--- config.mk ---
export PLATFORM = ihp-sg13g2
export DESIGN_NAME = five_dmem_arbiter
export DESIGN_NICKNAME = d
export VERILOG_FILES = /design/src/rtl/five_dmem_arbiter_pkg.sv /design/src/rtl/five_arb_pick.sv /design/src/rtl/five_dmem_arbiter.sv
export SDC_FILE = /design/constraint.sdc
export NUM_CORES = 1
export LEC_CHECK = 0
export ABC_AREA = 1
export BUFFER_PORTS_ARGS = -buffer_cell sg13g2_buf_4
export CORE_AREA = 18 18 129 132
export DETAILED_ROUTE_END_ITERATION = 10
export DIE_AREA = 0 0 147 150
export GPL_ROUTABILITY_DRIVEN = 0
export SLEW_MARGIN = 0
export SYNTH_ARGS = -nofsm -noshare
export SYNTH_HDL_FRONTEND = slang
export SYNTH_HIERARCHICAL = 1
export SYNTH_SLANG_ARGS = --single-unit
--- constraint.sdc ---
create_clock -name clk -period 1.15 [get_ports clk]
set_input_delay 0.1725 -clock clk [delete_from_list [all_inputs] [get_ports clk]]
set_output_delay 0.1725 -clock clk [all_outputs]
set_load 0.02 [all_outputs]
--- src/rtl/five_dmem_arbiter_pkg.sv ---
// Shared types and constants for the two-port data-memory arbiter.
package five_dmem_arbiter_pkg;
  localparam int AW_DEF = 12;
  localparam int DW_DEF = 16;

  typedef enum logic [1:0] {
    IDLE  = 2'd0,
    SERVE = 2'd1,
    DONE  = 2'd2
  } arb_state_e;

  localparam logic PORT_CPU = 1'b0;
  localparam logic PORT_DBG = 1'b1;
endpackage

--- src/rtl/five_arb_pick.sv ---
// Combinational winner selection for the data-memory arbiter.
// DMEM_ARB_RR_EN selects round-robin on ties; otherwise port 0 has fixed priority.
module five_arb_pick
  import five_dmem_arbiter_pkg::*;
(
  input  logic req0,
  input  logic req1,
  input  logic last_owner,
  output logic winner
);

`ifdef DMEM_ARB_RR_EN
`else
  logic unused_last_owner_s;
  assign unused_last_owner_s = last_owner;
`endif

  // Tie resolution; a lone requester always wins.
  always_comb begin
    winner = PORT_CPU;
    if (req0 && req1) begin
`ifdef DMEM_ARB_RR_EN
      winner = ~last_owner;
`else
      winner = PORT_CPU;
`endif
    end else if (req1) begin
      winner = PORT_DBG;
    end else begin
      winner = PORT_CPU;
    end
  end

endmodule

--- src/rtl/five_dmem_arbiter.sv ---
// Arbiter sharing the single-ported data memory between the CPU (port 0) and debug loader (port 1).
// Tie policy is set by DMEM_ARB_RR_EN (round-robin when defined, port 0 priority otherwise).
module five_dmem_arbiter
  import five_dmem_arbiter_pkg::*;
#(
  parameter int AW = AW_DEF,
  parameter int DW = DW_DEF
) (
  input  logic          clk,
  input  logic          rst,
  input  logic          req0,
  input  logic          req1,
  input  logic          we0,
  input  logic          we1,
  input  logic [AW-1:0] addr0,
  input  logic [AW-1:0] addr1,
  input  logic [DW-1:0] wdata0,
  input  logic [DW-1:0] wdata1,
  output logic          ack0,
  output logic          ack1,
  output logic [DW-1:0] rdata0,
  output logic [DW-1:0] rdata1,
  output logic          busy,
  output logic          owner,
  output logic          wr_dmemory,
  output logic [AW-1:0] Addr,
  output logic [DW-1:0] in_dmemory,
  input  logic [DW-1:0] out_dmemory
);

  arb_state_e    state_r;
  arb_state_e    state_s;
  logic          owner_r;
  logic          win_s;
  logic          sel_we_s;
  logic          ack0_r;
  logic          ack1_r;
  logic          busy_r;
  logic [DW-1:0] rdata0_r;
  logic [DW-1:0] rdata1_r;

  five_arb_pick u_pick (
    .req0       (req0),
    .req1       (req1),
    .last_owner (owner_r),
    .winner     (win_s)
  );

  assign sel_we_s = (owner_r == PORT_DBG) ? we1 : we0;

  // Next-state logic; DONE never looks at requests.
  always_comb begin
    state_s = state_r;
    case (state_r)
      IDLE: begin
        if (req0 || req1) begin
          state_s = SERVE;
        end else begin
          state_s = IDLE;
        end
      end
      SERVE:   state_s = DONE;
      DONE:    state_s = IDLE;
      default: state_s = IDLE;
    endcase
  end

  // Memory-side mux; the write strobe is suppressed while reset is asserted.
  always_comb begin
    wr_dmemory = 1'b0;
    Addr       = {AW{1'b0}};
    in_dmemory = {DW{1'b0}};
    if (state_r == SERVE) begin
      wr_dmemory = sel_we_s & ~rst;
      Addr       = (owner_r == PORT_DBG) ? addr1 : addr0;
      in_dmemory = (owner_r == PORT_DBG) ? wdata1 : wdata0;
    end else begin
      wr_dmemory = 1'b0;
    end
  end

  // State, owner, acknowledge and read-data registers.
  always_ff @(posedge clk) begin
    if (rst) begin
      state_r  <= IDLE;
      owner_r  <= PORT_DBG;
      ack0_r   <= 1'b0;
      ack1_r   <= 1'b0;
      busy_r   <= 1'b0;
      rdata0_r <= {DW{1'b0}};
      rdata1_r <= {DW{1'b0}};
    end else begin
      state_r <= state_s;
      busy_r  <= (state_s != IDLE);
      ack0_r  <= (state_r == SERVE) && (owner_r == PORT_CPU);
      ack1_r  <= (state_r == SERVE) && (owner_r == PORT_DBG);
      if ((state_r == IDLE) && (req0 || req1)) begin
        owner_r <= win_s;
      end
      if ((state_r == SERVE) && !sel_we_s) begin
        if (owner_r == PORT_DBG) begin
          rdata1_r <= out_dmemory;
        end else begin
          rdata0_r <= out_dmemory;
        end
      end
    end
  end

  assign ack0   = ack0_r;
  assign ack1   = ack1_r;
  assign busy   = busy_r;
  assign owner  = owner_r;
  assign rdata0 = rdata0_r;
  assign rdata1 = rdata1_r;

endmodule

## Yosys cells after proc, flatten, opt, wreduce, memory -nomap -nowiden

Index checks and enable logic that the tools add are counted.

- Bits in registers: 38
- Latch bits: 0
- Bits in writable memories: 0
- Bits in read-only memories: 0
- Input bits: 78
- Output and inout bits: 65
- Word-level logic and storage cells: 32
- Memories: 0

- Add/subtract/negate cells: 0
- Multiply operators: 0
- Div/mod/pow operators: 0
- Order comparisons: 0
- Eq/ne operators: 1
- Shifts and indexed selects: 0
- Muxes and demuxes: 10
- Bitwise operators: 3
- Reduce and logical (&&, ||, !) cells: 11

Operator list:

| cell | count |
|---|---|
| $mux 16 | 2 |
| $mux 12 | 2 |
| $logic_and 1x1->1 | 5 |
| $mux 1 | 5 |
| $pmux 2 s2 | 1 |
| $reduce_and 2->1 | 2 |
| $eq 2x1->1 const B | 1 |
| $logic_not 2->1 | 1 |
| $not 1->1 | 2 |
| $reduce_bool 2->1 | 1 |
| $and 1x1->1 | 1 |
| $logic_not 1->1 | 1 |
| $logic_or 1x1->1 | 1 |

## Longest topological paths before layout

Gate-level depths: netlist (run 1).

- Depth in word-level cells: 4
- Mapped depth: 7
- Depth with buffers taken out: 6

## Hierarchy

The synthesis (run 1) kept the hierarchy.

By module, submodules not included:

| module | times used | cells each | area an instance (um^2) | sequential area each (um^2) |
|---|---|---|---|---|
| five_dmem_arbiter | 1 | 310 | 4082.4 | 1861.6 |
| five_arb_pick | 1 | 2 | 18.1 | 0.0 |

## Worst setup path before layout (run 1)

No wires, ideal clock.

- Path type: flip-flop to output port
- Start: reg owner_r (netlist: owner)
- End: out Addr[0]
- Arrival time: 0.924 ns
- Required time: 0.978 ns
- Setup slack: 0.054 ns
- Cell stages (with the launch flop): 6
- Path buffers: 3
- Cells stage by stage: dfrbpq_1 buf_1 nand2_1 buf_4 buf_4 o21ai_1

- Longest elaborated chain between the ends: 2

RTL lines:

| item | line | source |
|---|---|---|
| start: declaration | five_dmem_arbiter.sv:33 | `logic owner_r;` |
| start signal: assignment | five_dmem_arbiter.sv:98 | `owner_r <= win_s;` |
| $mux 12 | five_dmem_arbiter.sv:75 | `Addr = (owner_r == PORT_DBG) ? addr1 : addr0;` |
| $mux 12 | five_dmem_arbiter.sv:73 | `if (state_r == SERVE) begin` |
| end: declaration | five_dmem_arbiter.sv:26 | `output logic [AW-1:0] Addr,` |

No other way between the ends.

## Worst setup path after layout (run 1)

- Start: reg state_r[0]
- End: out in_dmemory[8]

- Longest elaborated chain between the ends: 2

RTL lines:

| item | line | source |
|---|---|---|
| start: declaration | five_dmem_arbiter.sv:31 | `arb_state_e state_r;` |
| start signal: assignment | five_dmem_arbiter.sv:93 | `state_r <= state_s;` |
| $eq 2x1->1 | five_dmem_arbiter.sv:73 |  |
| $mux 16 | five_dmem_arbiter.sv:73 |  |
| end: declaration | five_dmem_arbiter.sv:27 | `output logic [DW-1:0] in_dmemory,` |

No other way between the ends.

==> results.md, run 1 <==
- Outcome: complete, but fails checks
- Failing checks: setup timing
- Total power: 3237 uW
- Final nets: 602
- Syn Area/Cell: ~13 sq um
- Final setup violation count: 26
- Crit share post-route: 102.7%
- Register clock-pin slew on the reported worst setup and hold paths: 0.04 ns
- Layout area overhead: 70.71%
- Core Area: roughly 12000 sq um
- Io pins: 143
- Pwr per Cell Area: 462.5 nW/um^2
- CTS tree: done
- Fill cell count: a little under 700
- Synth Flop Type: dfrbpq_1
- Slew Limit Headroom: 91.29%
- Drt initial violations: 121
- 1st-pass router iterations: 4
- CTS buffer count: 9
- Startpoint Class: flop
- Chip height: about 150 microns
- F_max: between 0.8 and 0.9 GHz
- H-tree levels: 3
- Clock Sinks: 38
- Setup TNS: -0.4272 ns
- Worst min path class: in2reg
- Number of global-route vias before repair: between 2000 and 3000
- Final instance area: 7000 sq um
- Reg area: ~1900 sq um
- Via count: between 2000 and 2500
- Mapped Area: 4101 sq um
- Flops & latches, synth: 38
- Max cap viols: 0
- Setup WS post-layout: -0.03128 ns
- Worst slew pin tran: approximately 0.22 ns
- Tot GR Track Use: 7.776%
- Antenna-violating nets left: 0
- Final wirelength: 12180 microns
- Initial antenna violation count: 0
- Leakage: roughly 0.37 uW
- Tap Count: 0
- Clk buf depth: 2
- Share of the synthesized area in the top cell type: 45.40%
- Area after DPL: 6517 sq um
- Vias per inst: between 4 and 5
- Final Hold Vio Count: 0
- Grt ovf: 0
- Setup CP Type: reg2out
- Count of input and output buffers: 142
- Yosys Warn Count: 4
- Die Width: 147 microns
- Endpoint class of the critical path: primary output
- Die ar.: 22050 sq um
- Initial core utilization: 33.88%
- Netlist cell types: 20
- First-pass GRT wire length: 18650 microns
- Synth top area cells: dfrbpq_1 45%, nand2_1 12%, o21ai_1 6.6%, inv_1 6.5%, nor2_1 6.4%
- Worst Path Arrival: 1.01 ns
- DRC: 0
- Largest net degree at the start of global routing: 9
- Synth Instances: 312
- Core Util, Final: 57.84%
- Crit path time final: 1.181 ns
- Crit path max fanout: 7
- Count leader, synth: nand2_1
- RSZ-0062 raised after global routing: yes
- DR WL/cell: 23.25 microns
- Share of cells above drive strength 1: approximately 40%
- Worst-skew pair later-pin latency: between 0.2 and 0.25 ns
- Multi-input combinational cell area: roughly 1800 sq um
- Worst Clk Skew: 0.002389 ns
- Register area share after synthesis: between 40 and 50%
- Commonest cells in the netlist: 67 x nand2_1, 49 x inv_1, 38 x dfrbpq_1, 36 x nor2_1, 30 x o21ai_1
- Max-fanout violation count: 0
- Clock Tree Root: buf_4
- N_diodes: 0
- Fin. max-slew vios: 0
- Max IR drop VDD: 3.647 mV
- Req. time, crit path: 0.98 ns
- FP Rows: 29
- DP Wirelength: 10350 microns
- Area leader, netlist: dfrbpq_1
==> worst paths after layout <==
path	from	end	slack (ns)	depth (start not counted)
worst min register to register	rdata0[15]$_SDFFE_PP0P_	rdata0[15]$_SDFFE_PP0P_	0.31	2
worst max-delay path	state_r[0]$_SDFF_PP0_	in_dmemory[8]	-0.03	7
worst min-delay path	rst	ack1$_SDFF_PP0_	0.10	2
worst max register to register	owner$_SDFFE_PP1P_	rdata0[6]$_SDFFE_PP0P_	0.11	5
==> critical path: stages (launching register included) <==
cell and delay (ns):
dfrbpq_2 0.21, inv_4 0.03, nor2_2 0.06, nand2_2 0.07, buf_8 0.10, buf_1 0.07, o21ai_1 0.11, buf_4 0.14
==> cell usage in the layout (no fill, tap or decap), drive strengths merged, types with 18 or more instances in the layout <==
| cell type | instances |
|---|---|
| buf | 192 |
| dfrbpq | 38 |
| nor2 | 38 |
| o21ai | 30 |
| inv | 53 |
| tiehi | 38 |
| nand2 | 67 |
| nand3 | 18 |
==> final cells by class <==
cell class | instances | area share, %
clock inverter | 2 | 0.1555
sequential | 38 | 26.67
inverter | 51 | 4.069
clock buffer | 9 | 1.866
tie | 38 | 3.940
timing repair buffer | 183 | 37.04
multi-input combinational | 203 | 26.26
==> sequential cells by signal, indices dropped and copies added (netlist names) <==
| signal | cells |
|---|---|
| rdata0 | 16 |
| rdata1 | 16 |
| state_r | 2 |
| ack0 | 1 |
| ack1 | 1 |
| busy | 1 |
| owner | 1 |
==> per-stage QoR <==
stage,worst slack [ns],cells,hold WS [ns]
final,-0.03128,524,0.1040
after global routing,-0.1180,524,0.08011
after CTS,-0.05387,522,0.09747
after detailed placement,0.03512,509,0.3036
after global placement,0.08706,509,0.3003
after floorplan,0.05366,349,0.2284
==> report_power, final <==
group	internal, uW	switching, uW
Combinational	410	341
Clock	292	301
Sequential	1870	24.9
Total	2570	666
==> logic make-up (layout without fill, tap and decap cells) <==
kind of cell | after synthesis | after routing | synth area share, %
and+or+nand+nor | 173 | 173 | 36.15
buffers and inverters | 70 | 245 | 11.64
other | 1 | 38 | 0.1770
DFF | 38 | 38 | 45.40
AOI/OAI and AO/OA | 30 | 30 | 6.637
==> metal layers <==
layer	part of all wire (%)	up-vias	GRT usage [%]	wire [microns]
Metal3	38	20	10.44	4637
Metal4	1.0	0	0	126
Metal1	-	1377	-	-
Metal5	0	-	0	0
Metal2	61	1054	22.30	7417
==> repair_timing <==
| action | CTS | global route |
|---|---|---|
| gates resized for setup | 40 | 11 |
| endpoints found under the setup margin | 29 | 29 |
| pin swaps | 2 | 7 |
| setup buffers | 2 | 2 |
| hold buffers | 0 | 0 |
(Power assumes the default switching activity.)
==> run 2: changes to the inputs <==
--- a/config.mk
+++ b/config.mk
@@ -6,10 +6,10 @@
 export NUM_CORES = 1
 export LEC_CHECK = 0
 export ABC_AREA = 1
-export BUFFER_PORTS_ARGS = -buffer_cell sg13g2_buf_4
 export CORE_AREA = 18 18 129 132
 export DETAILED_ROUTE_END_ITERATION = 10
 export DIE_AREA = 0 0 147 150
+export DONT_BUFFER_PORTS = 1
 export GPL_ROUTABILITY_DRIVEN = 0
 export SLEW_MARGIN = 0
 export SYNTH_ARGS = -nofsm -noshare
==> results.md, run 2 (synthesis results as in run 1) <==
- Max cap viols: 0 (unchanged)
- H-tree levels: 3 (unchanged)
- Startpoint Class: flop (unchanged)
- Worst min path class: in2reg (unchanged)
- Initial antenna violation count: 0 (unchanged)
- CP most frequent cell: buf_2
- Clock Sinks: 38 (unchanged)
- Final setup violation count: 29 (was 26)
- Grt ovf: 0 (unchanged)
- Crit path time final: 1.209 ns (was 1.181 ns)
- Reg area: 1865 sq um (was 1867 sq um)
- Vias per inst: 5.328 (was 4.677)
- Share of cells above drive strength 1: 14.76% (was 38.93%)
- Worst-skew pair later-pin latency: 0.23 ns (was 0.22 ns)
- N_diodes: 0 (unchanged)
- DRC: 0 (unchanged)
- Tot GR Track Use: 6.586% (was 7.776%)
- Total power: 2935 uW (was 3237 uW)
- Max IR drop VDD: 8.661 mV (was 3.647 mV)
- Io pins: 143 (unchanged)
- Final nets: 471 (was 602)
- Layout area overhead: 20.66% (was 70.71%)
- Worst slew pin tran: 0.3007 ns (was 0.2183 ns)
- Count of input and output buffers: 0 (was 142)
- Endpoint class of the critical path: primary output (unchanged)
- Worst Clk Skew: 0.004674 ns (was 0.002389 ns)
- Final std cells w/o fill: 393 (was 524)
- Core Area: 12100 sq um (unchanged)
- Slew Limit Headroom: 88.01% (was 91.29%)
- Hold depth: 1 (was 2)
- Multi-input combinational cell area: 1802 sq um (was 1838 sq um)
- CTS buffer count: 9 (unchanged)
- First-pass GRT wire length: 15490 microns (was 18650 microns)
- Fin. max-slew vios: 0 (unchanged)
- Clk buf depth: 2 (unchanged)
- 1st-pass router iterations: 4 (unchanged)
- Drt initial violations: 140 (was 121)
- Crit-path max cell delay: 0.21 ns (about the same)
- F_max: 0.8272 GHz (was 0.8465 GHz)
- Via count: 2094 (was 2451)
- Tap Count: 0 (unchanged)
- Fill cell count: 790 (was 689)
- Setup WS post-layout: -0.05892 ns (was -0.03128 ns)
- Most frequent cells in the layout: 59 x nand2_1, 51 x inv_1, 38 x tiehi (was 151 x buf_4, 51 x inv_1, 47 x nand2_1)
- DP Wirelength: 8511 microns (was 10350 microns)
- Crit path max fanout: 4 (was 7)
- Final wirelength: 10490 microns (was 12180 microns)
- Antenna-violating nets left: 0 (unchanged)
- Setup CP Type: reg2out (unchanged)
- Number of global-route vias before repair: 2131 (was 2581)
- Final Hold Vio Count: 0 (unchanged)
- Outcome: complete, but fails checks (unchanged)
- RSZ-0062 raised after global routing: yes (unchanged)
- Placed cell count: 366 (was 509)
- Worst Path Arrival: 1.04 ns (was 1.01 ns)
- Cell Chain, Critical Path: nor3_2 -> buf_2 -> buf_2 -> buf_1 -> nand2_1 -> o21ai_1 (was inv_4 -> nor2_2 -> nand2_2 -> buf_8 -> buf_1 -> o21ai_1 -> buf_4)
- Req. time, crit path: 0.98 ns (about the same)
- Leakage: 0.4650 uW (was 0.3743 uW)
- Clock Tree Root: buf_4 (unchanged)
- Die Width: 147 microns (unchanged)
- Initial core utilization: 33.88% (unchanged)
- Pwr per Cell Area: 593.1 nW/um^2 (was 462.5 nW/um^2)
- DR WL/cell: 26.69 microns (was 23.25 microns)
- Crit share post-route: 105.1% (was 102.7%)
- Die ar.: 22050 sq um (unchanged)
- Most common cell after layout, fill and taps aside: nand2_1 (was buf_4)
- Chip height: 150 microns (unchanged)
- Register clock-pin slew on the reported worst setup and hold paths: 0.04 ns (about the same)
- FP Rows: 29 (unchanged)
- Hold Slack: 0.02654 ns (was 0.1040 ns)
- CTS tree: done (unchanged)
- R2R depth: 9 (was 5)
- Worst path slowest cell: dfrbpq_2 (unchanged)
- Largest net degree at the start of global routing: 9 (unchanged)
- Max-fanout violation count: 0 (unchanged)
- Failing checks: setup timing (unchanged)
run 2: what timing repair did:
item                                    CTS  global route
pin swaps                                 5            10
endpoints found under the hold margin     2             0
hold buffers                              1             0
endpoints found under the setup margin   29            42
gates resized for setup                  27            12
setup buffers                            12             5
run 2: cell type report:
class,count,share of cell area [%]
clock buffer,9,2.640
clock inverter,2,0.2200
inverter,51,5.757
multi-input combinational,203,36.41
sequential,38,37.70
tie,38,5.574
timing repair buffer,52,11.70
run 2: final timing paths:
kind	start	endpoint	slack, ns
setup / recovery	state_r[1]$_SDFF_PP0_	Addr[6]	-0.06
hold / removal	rst	busy$_SDFF_PP0_	0.03
setup reg to reg	state_r[0]$_SDFF_PP0_	rdata1[5]$_SDFFE_PP0P_	0.07
hold reg to reg	rdata0[11]$_SDFFE_PP0P_	rdata0[11]$_SDFFE_PP0P_	0.38
run 2: worst max-delay path: cells and delay by family (launching register included):
kind / cells / cell delay, ns
flip-flops: 1 / 0.21
AND/OR/NAND/NOR: 2 / 0.16
AO/OA/AOI/OAI: 1 / 0.13
buffers and inverters: 3 / 0.31
run 2: metal layers:
layer | up-vias | track usage [%] | routed length (microns)
Metal5 | - | 0 | 0
Metal4 | 0 | 0 | 266
Metal3 | 58 | 10.09 | 4346
Metal2 | 913 | 17.20 | 5875
Metal1 | 1123 | - | -
run 2: where the power goes:
part	total (uW)	switching (uW)	internal (uW)
combinational	421	249	171
sequential	1930	62.0	1870
clock	583	291	291
total	2930	602	2330
run 2: metrics by stage:
stage	setup TNS, ns	setup slack [ns]	util, %	area (sq um)
final	-0.8869	-0.05892	40.88	4948
after global routing	-3.721	-0.1527	40.88	4948
after CTS	-1.368	-0.07144	40.27	4873
after detailed placement	0	0.01276	37.02	4480
after global placement	0	0.09413	37.02	4480
after floorplan	0	0.05366	-	4369
